File: src/rtl/fetch_pkg.sv
// Shared types and constants for the instruction fetch stage.
package fetch_pkg;

    localparam int          PC_W      = 32;
    localparam logic [31:0] RESET_PC  = 32'h0000_0000;
    localparam logic [31:0] NOP_INSTR = 32'h0000_0000;

    // Contents of the IF/ID pipeline register handed to decode.
    typedef struct packed {
        logic [31:0]     instr;
        logic [PC_W-1:0] pc;
        logic [PC_W-1:0] pc_plus4;
        logic            valid;
    } ifid_t;

    // A squashed slot: NOP with zeroed addresses and no valid flag.
    function automatic ifid_t ifid_bubble();
        ifid_t b;
        b.instr    = NOP_INSTR;
        b.pc       = {PC_W{1'b0}};
        b.pc_plus4 = {PC_W{1'b0}};
        b.valid    = 1'b0;
        return b;
    endfunction

endpackage

File: src/rtl/instruction_fetch_unit_ifid_register.sv
// IF/ID pipeline register with reset, squash (bubble), load and hold.
module ifid_register
    import fetch_pkg::*;
(
    input  logic  clk,
    input  logic  reset,
    input  logic  load,
    input  logic  squash,
    input  ifid_t d,
    output ifid_t q
);

    ifid_t ifid_d;
    ifid_t ifid_q;

    // Squash wins over load; with neither, the register holds its contents.
    always_comb begin
        ifid_d = ifid_q;
        if (squash) begin
            ifid_d = ifid_bubble();
        end else if (load) begin
            ifid_d = d;
        end else begin
            ifid_d = ifid_q;
        end
    end

    // Register update with synchronous reset to a bubble.
    always_ff @(posedge clk) begin
        if (reset) begin
            ifid_q <= ifid_bubble();
        end else begin
            ifid_q <= ifid_d;
        end
    end

    assign q = ifid_q;

endmodule

File: src/rtl/instruction_fetch_unit.sv
// Fetch stage: program counter, next-PC selection, misaligned-redirect flag,
// fetched-instruction counter, and the IF/ID register feeding decode.
module instruction_fetch_unit
    import fetch_pkg::*;
(
    input  logic        clk,
    input  logic        reset,
    input  logic        stall,
    input  logic        flush,
    input  logic        redirect_valid,
    input  logic [31:0] redirect_pc,
    output logic [31:0] imem_addr,
    input  logic [31:0] imem_rdata,
    output logic [31:0] ifid_instr,
    output logic [31:0] ifid_pc,
    output logic [31:0] ifid_pc_plus4,
    output logic        ifid_valid,
    output logic        misalign_err,
    output logic [31:0] fetch_count
);

    logic [PC_W-1:0] pc_d;
    logic [PC_W-1:0] pc_q;
    logic            misalign_d;
    logic            misalign_q;
    logic [31:0]     fetch_count_d;
    logic [31:0]     fetch_count_q;
    logic            ifid_load_s;
    logic            ifid_squash_s;
    ifid_t           ifid_in_s;
    ifid_t           ifid_out_s;

    // Next-state selection: redirect over flush over stall over advance.
    // Redirect and flush both discard the word currently on the ROM bus.
    always_comb begin
        pc_d          = pc_q;
        misalign_d    = misalign_q;
        fetch_count_d = fetch_count_q;
        ifid_load_s   = 1'b0;
        ifid_squash_s = 1'b0;
        if (redirect_valid) begin
            pc_d          = {redirect_pc[31:2], 2'b00};
            misalign_d    = misalign_q | (redirect_pc[1:0] != 2'b00);
            ifid_squash_s = 1'b1;
        end else if (flush) begin
            ifid_squash_s = 1'b1;
            if (stall) begin
                pc_d = pc_q;
            end else begin
                pc_d = pc_q + 32'd4;
            end
        end else if (stall) begin
            pc_d = pc_q;
        end else begin
            pc_d          = pc_q + 32'd4;
            ifid_load_s   = 1'b1;
            fetch_count_d = fetch_count_q + 32'd1;
        end
    end

    // Word captured on advance: ROM data plus the address it came from.
    always_comb begin
        ifid_in_s.instr    = imem_rdata;
        ifid_in_s.pc       = pc_q;
        ifid_in_s.pc_plus4 = pc_q + 32'd4;
        ifid_in_s.valid    = 1'b1;
    end

    // PC, sticky misalign flag and fetch counter state.
    always_ff @(posedge clk) begin
        if (reset) begin
            pc_q          <= RESET_PC;
            misalign_q    <= 1'b0;
            fetch_count_q <= 32'd0;
        end else begin
            pc_q          <= pc_d;
            misalign_q    <= misalign_d;
            fetch_count_q <= fetch_count_d;
        end
    end

    ifid_register u_ifid (
        .clk    (clk),
        .reset  (reset),
        .load   (ifid_load_s),
        .squash (ifid_squash_s),
        .d      (ifid_in_s),
        .q      (ifid_out_s)
    );

    assign imem_addr     = pc_q;
    assign ifid_instr    = ifid_out_s.instr;
    assign ifid_pc       = ifid_out_s.pc;
    assign ifid_pc_plus4 = ifid_out_s.pc_plus4;
    assign ifid_valid    = ifid_out_s.valid;
    assign misalign_err  = misalign_q;
    assign fetch_count   = fetch_count_q;

endmodule

File: config.mk
export PLATFORM = ihp-sg13g2
export DESIGN_NAME = instruction_fetch_unit
export DESIGN_NICKNAME = d
export VERILOG_FILES = /design/src/rtl/fetch_pkg.sv /design/src/rtl/instruction_fetch_unit_ifid_register.sv /design/src/rtl/instruction_fetch_unit.sv
export SDC_FILE = /design/constraint.sdc
export NUM_CORES = 1
export LEC_CHECK = 0
export BUFFER_PORTS_ARGS = -buffer_cell sg13g2_buf_2
export CAP_MARGIN = 20
export CELL_PAD_IN_SITES_DETAIL_PLACEMENT = 1
export CELL_PAD_IN_SITES_GLOBAL_PLACEMENT = 2
export CORE_MARGIN = 30
export CORE_UTILIZATION = 38
export DETAILED_ROUTE_END_ITERATION = 8
export GPL_ROUTABILITY_DRIVEN = 0
export PLACE_DENSITY_LB_ADDON = 0.15
export RECOVER_POWER = 25
export SETUP_SLACK_MARGIN = 0.2
export SYNTH_ARGS = -nofsm -noshare
export SYNTH_HDL_FRONTEND = slang
export SYNTH_HIERARCHICAL = 1
export SYNTH_SLANG_ARGS = --single-unit
File: constraint.sdc
create_clock -name clk -period 4.7 [get_ports clk]
set_clock_uncertainty 0.2 [all_clocks]
set_input_delay 0.47 -clock clk [delete_from_list [all_inputs] [get_ports clk]]
set_output_delay 0.47 -clock clk [all_outputs]
set_load 0.03 [all_outputs]
==> metrics.cfg, run 1 <==
[outcome]
status = complete, but fails checks
violations = fanout limit

[timing]
fmax_mhz = 438
hold_slack_ns = 0.0664
tightest_slew_ns = 0.634
slew_headroom = 0.747
finalSetupViolations = 0
fin_crit_ns = 2.28
finalHoldViolCount = 0
tns_ns = 0
rsz0062_at_grt = no
slew_viol_final = 0
drv_fanout = 1
fin_crit_sh = 0.485

[worst_setup_path]
r2r_cells = 8
arrival_ns = 2.33
critPathKind = input port to flop
start_kind = input port
critPathMaxFanout = 8
cp-end-kind = flop
required_ns = 4.75

[worst_hold_path]
hold_path_depth = 3
min_path_type = input port to flop

[cells_and_area]
drive_gt1_frac = 0.181
final_nets = 1399
final-instance-count-excl-fill = 1328
area_growth_pct = 26.7
finalInstanceArea_mm2 = 0.0193
filler_cell_count = 2748
final_core_util = 0.492
diodes = 0

[clock_tree]
root_buffer = buf_8
cts_made_buffers = 49
cts_tree = built
htree_levels = 5
cts.sinks = 160
post_cts_resized = 0
clkTransAtPathRegs_ns = 0.03
cts_hold_buf = 0
cts_setup_buffers = 0
worstSkewPairLatency_ns = 0.38
max-clock-path-buffers = 3

[global_routing]
grtUsagemetal2 = 0.180
grt_pass1_vias = 7591
grt.total_usage = 0.0735
overflow = 0
grt_use_metal3 = 0.120
antenna_found_initial = 0
grt_max_degree = 17
grt.metal4_usage = 0
grt_pass1_wl_um = 56400
gr-max-usage-layer = Metal2

[pwr]
p_leak_nw = 1220
clkPwrFrac = 0.417
switchingPower_w = 0.000589
swShare = 0.167
max-vdd-ir-drop_mv = 3.64
power.share.combinational = 0.046
seqPwrFrac = 0.536
p_int_w = 0.00294
p_per_area_mw_per_mm2 = 182

[synthesis]
synth_cell_types = 35
yosys-top-cells-area = dfrbpq_1 51%, nand2_1 6.5%, nand2b_1 6.0%
ys_seq_elements = 160
yosysSeqAreaShare = 0.514
ys.flop_type = dfrbpq_1
synth_area_per_cell_um2 = 16.7
yosysWarnings = 4
syn_inst = 913
synth_top_area_frac = 0.514
netlist_area_mm2 = 0.0153
synth.largest_area_cell = dfrbpq_1

[placement]
io_buffers = 228
place_area_mm2 = 0.0180
place_hpwl_um = 31100
dpl.cell_count = 1279

[drt]
drc = 0
drt-initial-drc-count = 297
drt-total-wl_um = 38500
post_drt_wl_per_cell_um = 29.0
vias = 6933
vias_per_cell = 5.22
antenna_left = 0
first_pass_iters = 4

[die]
rows = 52
io_pins = 231
start_util = 0.388
core_mm2 = 0.0393
dieArea_mm2 = 0.0678
die_w_um = 260
fp.dieH_um = 260
taps = 0

[job]
maxCapViolations = 0

cell type report:
class | count | area (µm²) | share of cell area
flip-flops and latches | 160 | 7840 | 0.405
inverters | 17 | 92.5 | 0.00478
multi-input cells | 635 | 6230 | 0.322
clock buffers | 49 | 1500 | 0.0778
repair buffers | 300 | 2460 | 0.127
tie cells | 167 | 1210 | 0.0627
cells by family (layout without fill, tap and decap cells):
kind of cell    count (synthesis)  after routing  share of synthesized area
mux                             5              5                    0.00594
buf+inv                       115            366                     0.0762
flops                         160            160                      0.514
simple gates                  403            403                      0.228
xor+xnor                       75             75                     0.0713
other cells                     3            167                    0.00143
compound gates                152            152                      0.103
synth_stat cells (all sizes together) (4+ instances only):
cell type / count
mux2: 5
nor3: 19
and2: 10
nand4: 20
nand3: 18
a21o: 4
o21ai: 22
a21oi: 123
dfrbpq: 160
and4: 9
xor2: 23
nor2: 58
xnor2: 52
inv: 17
nand2: 137
nand2b: 101
buf: 98
nor4: 13
nor2b: 8
critical path, cell delays in order:
cell,delay (ns)
buf_1,0.11
nor3_1,0.53
nand4_1,0.60
buf_1,0.25
nor4_1,0.18
xnor2_1,0.14
nor2_1,0.05
sequential cells by signal (all words and copies together), names as in the netlist:
| register | flops |
|---|---|
| fetch_count | 32 |
| u_ifid/q | 97 |
| imem_addr | 30 |
| misalign_err | 1 |
layout by cell type, fill, tap and decap left out, types with 16 or more instances in the layout:
cell	instances
dfrbpq_1	160
nor2_1	57
tiehi	161
nand2b_1	101
xor2_1	23
buf_1	144
nand4_1	20
buf_8	33
inv_1	17
nand2_1	136
o21ai_1	22
a21oi_1	93
nand3_1	18
buf_16	16
xnor2_1	52
nor3_1	19
a21oi_2	30
buf_2	156
path summary, 6_finish.rpt:
check / startpoint / endpoint / slack (ns)
max: stall / fetch_count[24] / 2.42
min: redirect_pc[23] / imem_addr[23] / 0.07
max reg2reg: imem_addr[4] / u_ifid/q[23] / 2.55
min reg2reg: misalign_err / misalign_err / 0.09
per-layer routing:
layer   part of all wire  routed length, µm
Metal2              0.53              20600
Metal3              0.46              17600
Metal4            0.0076                293
Metal5                 0                  0
power by group through the flow:
stage	combinational [W]	clock, W	sequential [W]
final	0.000163	0.00147	0.00189
after global routing	0.000182	0.00156	0.00189
after CTS	0.000165	0.00150	0.00189
after detailed placement	0.000164	0	0.00191
after global placement	0.000163	0	0.00191
after floorplan	0.000118	0	0.00190
stage by stage:
stage          power (W)  setup WS [ns]
2_1_floorplan    0.00202           2.87
3_3_place_gp     0.00207           2.37
3_5_place_dp     0.00207           2.33
4_1_cts          0.00356           2.55
5_1_grt          0.00364           2.19
6_report         0.00353           2.42
No activity file was read; power rests on OpenSTA's default activity.
==> run 2: changes to the inputs <==
--- a/config.mk
+++ b/config.mk
@@ -10,7 +10,7 @@
 export CELL_PAD_IN_SITES_DETAIL_PLACEMENT = 1
 export CELL_PAD_IN_SITES_GLOBAL_PLACEMENT = 2
 export CORE_MARGIN = 30
-export CORE_UTILIZATION = 38
+export CORE_UTILIZATION = 32
 export DETAILED_ROUTE_END_ITERATION = 8
 export GPL_ROUTABILITY_DRIVEN = 0
 export PLACE_DENSITY_LB_ADDON = 0.15
==> constraint.sdc (replaced) <==
create_clock -name clk -period 1.95 [get_ports clk]
set_clock_uncertainty 0.2 [all_clocks]
set_input_delay 0.195 -clock clk [delete_from_list [all_inputs] [get_ports clk]]
set_output_delay 0.195 -clock clk [all_outputs]
set_load 0.03 [all_outputs]
==> run 2 against run 1 <==
  * The run still ends with fanout limit unresolved
  * Largest power group unchanged
  * Critical path type is now flop to flop
  * Final cell count grew 8.7%
  * Via count is 5.9% higher
  * Clock-buffer cell count is the same
  * Clock power up 140%
  * Power grew 150%
  * Largest cell class unchanged
==> metrics.cfg, run 2 (same netlist as run 1, synthesis figures left out) <==
[outcome]
status = complete, but fails checks  ; unchanged
violations = fanout limit  ; unchanged

[timing]
fin_crit_ns = 1.69
hold_slack_ns = 0.0214  ; was 0.0664 ns
tns_ns = 0  ; unchanged
slew_headroom = 0.866  ; was 0.747
drv_fanout = 1  ; unchanged
fin_crit_sh = 0.867
rsz0062_at_grt = yes  ; was no
finalSetupViolations = 0  ; unchanged
fmax_mhz = 591
finalHoldViolCount = 0  ; unchanged
tightest_slew_ns = 0.335  ; was 0.634 ns
slew_viol_final = 0  ; unchanged

[worst_setup_path]
required_ns = 2.00  ; was 4.75 ns
r2r_start = imem_addr[9]  ; was imem_addr[4]
cp-end-kind = flop  ; unchanged
crit_family = simple AND/OR/NAND/NOR gates  ; unchanged
critPathMaxFanout = 6  ; was 8
worst-r2r-setup-slack_ns = 0.26  ; was 2.55 ns
path_buf_inv = 3  ; was 2
slowest_delay_ns = 0.23  ; was 0.60 ns
start_kind = flop  ; was input port
critPathKind = flop to flop  ; was input port to flop
r2r_cells = 10  ; was 8
worst_path_max_delay_cell = nor4_2  ; was nand4_1
arrival_ns = 1.74  ; was 2.33 ns
r2r_end = u_ifid/q[25]  ; was u_ifid/q[23]
worstPathCellList = nand4_1, buf_2, nor4_2, and2_2, buf_1, buf_2, nand2_1, xnor2_1, nand2_1, a21oi_1  ; was buf_1, nor3_1, nand4_1, buf_1, nor4_1, xnor2_1, nor2_1

[die]
die_w_um = 278  ; was 260 µm
dieArea_mm2 = 0.0775  ; was 0.0678 mm²
fp.dieH_um = 278  ; was 260 µm
taps = 0  ; unchanged
start_util = 0.325  ; was 0.388
core_mm2 = 0.0470  ; was 0.0393 mm²
rows = 57  ; was 52
io_pins = 231  ; unchanged

[global_routing]
grt_pass1_vias = 8157  ; was 7591
grt_pass1_wl_um = 60700  ; was 56400 µm
antenna_found_initial = 0  ; unchanged
grt.total_usage = 0.0692  ; was 0.0735
grt_max_degree = 17  ; unchanged
overflow = 0  ; unchanged

[worst_hold_path]
min_path_type = input port to flop  ; unchanged
min_from = redirect_valid  ; was redirect_pc[23]
hold_path_depth = 4  ; was 3
holdPathEnd = imem_addr[12]  ; was imem_addr[23]

[drt]
drc = 0  ; unchanged
vias = 7343  ; was 6933
antenna_left = 0  ; unchanged
vias_per_cell = 5.09  ; was 5.22
first_pass_iters = 4  ; unchanged
post_drt_wl_per_cell_um = 28.6  ; was 29.0 µm
drt-total-wl_um = 41200  ; was 38500 µm
drt-initial-drc-count = 211  ; was 297

[clock_tree]
root_buffer = buf_8  ; unchanged
htree_levels = 5  ; unchanged
max-clock-path-buffers = 3  ; unchanged
clkTransAtPathRegs_ns = 0.03  ; about the same
worstSkewPairLatency_ns = 0.37  ; was 0.38 ns
cts.sinks = 160  ; unchanged
cts_made_buffers = 49  ; unchanged
cts_tree = built  ; unchanged

[job]
maxCapViolations = 0  ; unchanged

[pwr]
p_per_area_mw_per_mm2 = 414  ; was 182 mW/mm²
total_power_w = 0.00865  ; was 0.00353 W
max-vdd-ir-drop_mv = 7.17  ; was 3.64 mV
p_leak_nw = 1610  ; was 1220 nW

[cells_and_area]
diodes = 0  ; unchanged
final_nets = 1514  ; was 1399
largest_register_ffs = 97  ; unchanged
layout_common_cells = 184 x buf_1, 161 x tiehi, 158 x buf_2  ; was 161 x tiehi, 160 x dfrbpq_1, 156 x buf_2
final-instance-count-excl-fill = 1443  ; was 1328
final_core_util = 0.444  ; was 0.492
drive_gt1_frac = 0.173  ; was 0.181
area_growth_pct = 36.7  ; was 26.7%
layout_commonest_cell = buf_1  ; was tiehi

[placement]
io_buffers = 228  ; unchanged
place_hpwl_um = 32200  ; was 31100 µm
dpl.cell_count = 1307  ; was 1279

run 2: per-layer routing:
| metal | up-vias | wire length [µm] | global-route usage |
|---|---|---|---|
| Metal3 | 32 | 18400 | 0.112 |
| Metal4 | 0 | 326 | 0.00194 |
| Metal2 | 3317 | 22500 | 0.168 |
| Metal5 | - | 0 | 0 |
| Metal1 | 3994 | - | - |
run 2: timing repair:
item	4_1_cts	5_1_grt
gates resized for setup	2	6
hold buffers	73	0
gates cloned	0	0
pin swaps	2	8
endpoints found under the setup margin	16	52
setup buffers	1	13
endpoints found under the hold margin	65	0
run 2: power breakdown:
group | internal, W | switching, W
Combinational | 0.000235 | 0.000296
Sequential | 0.00450 | 0.0000316
Clock | 0.00243 | 0.00115
Total | 0.00717 | 0.00147
run 2: worst max path at each step:
stage / slack (ns) / start / end / cells past startpoint
3_5_place_dp: 0.08 / imem_addr[16] / u_ifid/q[30] / 8
2_1_floorplan: 0.39 / imem_addr[10] / u_ifid/q[31] / 10
6_report: 0.26 / imem_addr[9] / u_ifid/q[25] / 10
4_1_cts: 0.21 / redirect_valid / u_ifid/q[42] / 9
5_1_grt: 0.15 / imem_addr[9] / u_ifid/q[30] / 9
3_3_place_gp: 0.15 / imem_addr[16] / u_ifid/q[30] / 8
run 2: stage by stage:
step                setup WS [ns]  instance area [µm²]
floorplan                   0.387                16500
global placement            0.150                18200
detailed placement         0.0816                18200
CTS                         0.207                20900
global route                0.149                20900
finish                      0.259                20900
run 2: worst register-to-register path: stages, from the launching register on:
cell,delay (ns)
dfrbpq_1,0.20
nand4_1,0.13
buf_2,0.12
nor4_2,0.23
and2_2,0.22
buf_1,0.11
buf_2,0.09
nand2_1,0.06
xnor2_1,0.08
nand2_1,0.07
a21oi_1,0.06
run 2: area by class of cell:
| type | count | area, µm² |
|---|---|---|
| tie | 167 | 1210 |
| sequential | 160 | 7840 |
| timing repair buffer | 415 | 3960 |
| fill | 3331 | 26100 |
| clock buffer | 49 | 1500 |
| inverter | 17 | 92.5 |
| multi-input combinational | 635 | 6250 |
==> run 3: changes to the inputs <==
--- a/config.mk
+++ b/config.mk
@@ -6,14 +6,14 @@
 export NUM_CORES = 1
 export LEC_CHECK = 0
 export BUFFER_PORTS_ARGS = -buffer_cell sg13g2_buf_2
-export CAP_MARGIN = 20
 export CELL_PAD_IN_SITES_DETAIL_PLACEMENT = 1
 export CELL_PAD_IN_SITES_GLOBAL_PLACEMENT = 2
 export CORE_MARGIN = 30
 export CORE_UTILIZATION = 32
 export DETAILED_ROUTE_END_ITERATION = 8
 export GPL_ROUTABILITY_DRIVEN = 0
-export PLACE_DENSITY_LB_ADDON = 0.15
+export HOLD_SLACK_MARGIN = 0.05
+export PLACE_DENSITY = 0.82
 export RECOVER_POWER = 25
 export SETUP_SLACK_MARGIN = 0.2
 export SYNTH_ARGS = -nofsm -noshare
==> run 3 against run 2 <==
  * The run still ends with fanout limit unresolved
  * Setup slack got worse by 0.012 ns
  * Design area rose by 0.43%
  * Sequential share of layout area fell by 0.19 points
  * Largest cell class unchanged
  * Clock power fell by 1%
  * Register-to-register slack barely moved
  * Via count rose by 2.0%
  * Core utilization rose by 0.19 points
==> metrics.cfg, run 3 (same netlist as run 1, synthesis figures left out) <==
[outcome]
status = complete, but fails checks  ; unchanged
violations = fanout limit  ; unchanged

[die]
start_util = 0.325  ; unchanged
taps = 0  ; unchanged
io_pins = 231  ; unchanged
die_w_um = 278  ; unchanged
rows = 57  ; unchanged
dieArea_mm2 = 0.0775  ; unchanged
fp.dieH_um = 278  ; unchanged
core_mm2 = 0.0470  ; unchanged

[global_routing]
grt_pass1_vias = 8264  ; was 8157
overflow = 0  ; unchanged
grt_max_degree = 17  ; unchanged
grt.total_usage = 0.0699  ; was 0.0692
grt_pass1_wl_um = 61300  ; was 60700 µm
antenna_found_initial = 0  ; unchanged

[drt]
post_drt_wl_per_cell_um = 28.7  ; was 28.6 µm
antenna_left = 0  ; unchanged
drc = 0  ; unchanged
first_pass_iters = 6  ; was 4
drt-initial-drc-count = 302  ; was 211
drt-total-wl_um = 41400  ; was 41200 µm
vias_per_cell = 5.19  ; was 5.09
vias = 7492  ; was 7343

[cells_and_area]
area_growth_pct = 37.3  ; was 36.7%
diodes = 0  ; unchanged
largest_register_ffs = 97  ; unchanged
final_nets = 1514  ; unchanged
layout_common_cells = 171 x buf_1, 161 x tiehi, 160 x dfrbpq_1, 160 x buf_2, 135 x nand2_1  ; was 184 x buf_1, 161 x tiehi, 158 x buf_2
drive_gt1_frac = 0.175  ; was 0.173
layout_commonest_cell = buf_1  ; unchanged
finalInstanceArea_mm2 = 0.0210  ; was 0.0209 mm²
final_core_util = 0.446  ; was 0.444

[worst_setup_path]
required_ns = 2.01  ; was 2.00 ns
worstPathCellList = nand4_1, buf_1, or4_2, nor3_1, xnor2_1, a21oi_1  ; was nand4_1, buf_2, nor4_2, and2_2, buf_1, buf_2, nand2_1, xnor2_1, nand2_1, a21oi_1
critPathMaxFanout = 7  ; was 6
cp-end-kind = flop  ; unchanged
critPathKind = flop to flop  ; unchanged
worst_path_max_delay_cell = or4_2  ; was nor4_2
start_kind = flop  ; unchanged
slowest_delay_ns = 0.36  ; was 0.23 ns
arrival_ns = 1.76  ; was 1.74 ns

[timing]
finalHoldViolCount = 0  ; unchanged
fin_crit_ns = 1.70  ; was 1.69 ns
slew_headroom = 0.872  ; was 0.866
fin_crit_sh = 0.873  ; was 0.867
finalSetupViolations = 0  ; unchanged
tightest_slew_ns = 0.320  ; was 0.335 ns
rsz0062_at_grt = yes  ; unchanged
drv_fanout = 1  ; unchanged
slew_viol_final = 0  ; unchanged
worst_slack_ns = 0.247  ; was 0.259 ns
fmax_mhz = 587  ; was 591 MHz
tns_ns = 0  ; unchanged

[pwr]
p_leak_nw = 1610  ; about the same
p_per_area_mw_per_mm2 = 412  ; was 414 mW/mm²
swShare = 0.167  ; was 0.170
power.share.combinational = 0.063  ; was 0.061
seqPwrFrac = 0.526  ; was 0.525
clkPwrFrac = 0.411  ; was 0.414
max-vdd-ir-drop_mv = 4.82  ; was 7.17 mV
switchingPower_w = 0.00144  ; was 0.00147 W
p_int_w = 0.00718  ; was 0.00717 W

[clock_tree]
htree_levels = 5  ; unchanged
root_buffer = buf_8  ; unchanged
cts_tree = built  ; unchanged
max-clock-path-buffers = 3  ; unchanged
clkTransAtPathRegs_ns = 0.03  ; about the same
cts.sinks = 160  ; unchanged
cts_made_buffers = 49  ; unchanged
worstSkewPairLatency_ns = 0.38  ; was 0.37 ns

[placement]
place_area_mm2 = 0.0182  ; about the same
io_buffers = 228  ; unchanged
pre_cts_ws_ns = 0.0831  ; was 0.0816 ns
place_hpwl_um = 32700  ; was 32200 µm

[worst_hold_path]
min_path_type = flop to flop  ; was input port to flop

[job]
maxCapViolations = 0  ; unchanged

==> run 3: cell count changes in the layout (fill, tap and decap cells not counted), moves of 2 or more <==
cell / change
buf_1: -13
buf_4: +4
dfrbpq_2: -3
buf_2: +2
dlygate4sd3_1: +7
dfrbpq_1: +3
==> run 3: per-layer routing <==
| layer | vias to the layer above | track usage | wire length, µm |
|---|---|---|---|
| Metal5 | - | 0 | 0 |
| Metal4 | 0 | 0 | 429 |
| Metal3 | 52 | 0.113 | 18600 |
| Metal2 | 3436 | 0.172 | 22400 |
| Metal1 | 4004 | - | - |
==> run 3: cell type report <==
class / count / area (µm²)
fill: 3300 / 26000
sequential: 160 / 7840
multi-input combinational: 635 / 6250
timing repair buffer: 415 / 4060
clock buffer: 49 / 1500
tie: 167 / 1210
inverter: 17 / 92.5
==> run 3: per-stage QoR <==
step	power, W	hold WS, ns	instances
6_report	0.00863	0.0878	1443
5_1_grt	0.00893	0.0748	1443
4_1_cts	0.00871	0.0540	1437
3_5_place_dp	0.00501	0.0874	1309
3_3_place_gp	0.00501	0.0796	1309
2_1_floorplan	0.00487	0.0823	1077
==> run 3: power groups by stage <==
stage                     Clock [W]  Sequential [W]  Combinational, W
after global placement            0         0.00457          0.000438
final                       0.00354         0.00454          0.000546
after global routing        0.00379         0.00454          0.000602
after detailed placement          0         0.00457          0.000441
after CTS                   0.00363         0.00453          0.000540
after floorplan                   0         0.00458          0.000284
==> run 3: timing repair <==
action / CTS / global route
endpoints found under the hold margin: 71 / 5
hold buffers: 76 / 4
gates resized for setup: 1 / 8
setup endpoints to repair: 9 / 27
pin swaps: 2 / 2
setup buffers: 3 / 2
==> run 3: worst max-delay path: cells and delay by family (launching register included) <==
family / cells / cell delay [ns]
and+or+nand+nor: 3 / 0.76
DFF: 1 / 0.23
buffers and inverters: 1 / 0.17
xor gates and xnor gates: 1 / 0.15
AOI/OAI and AO/OA: 1 / 0.08
==> run 3: path summary, 6_finish.rpt <==
check,start,end,slack [ns],cells after the start
worst min-delay path,misalign_err,misalign_err,0.09,2
worst min register to register,misalign_err,misalign_err,0.09,2
worst max register to register,imem_addr[7],imem_addr[21],0.25,6
worst max-delay path,imem_addr[7],imem_addr[21],0.25,6
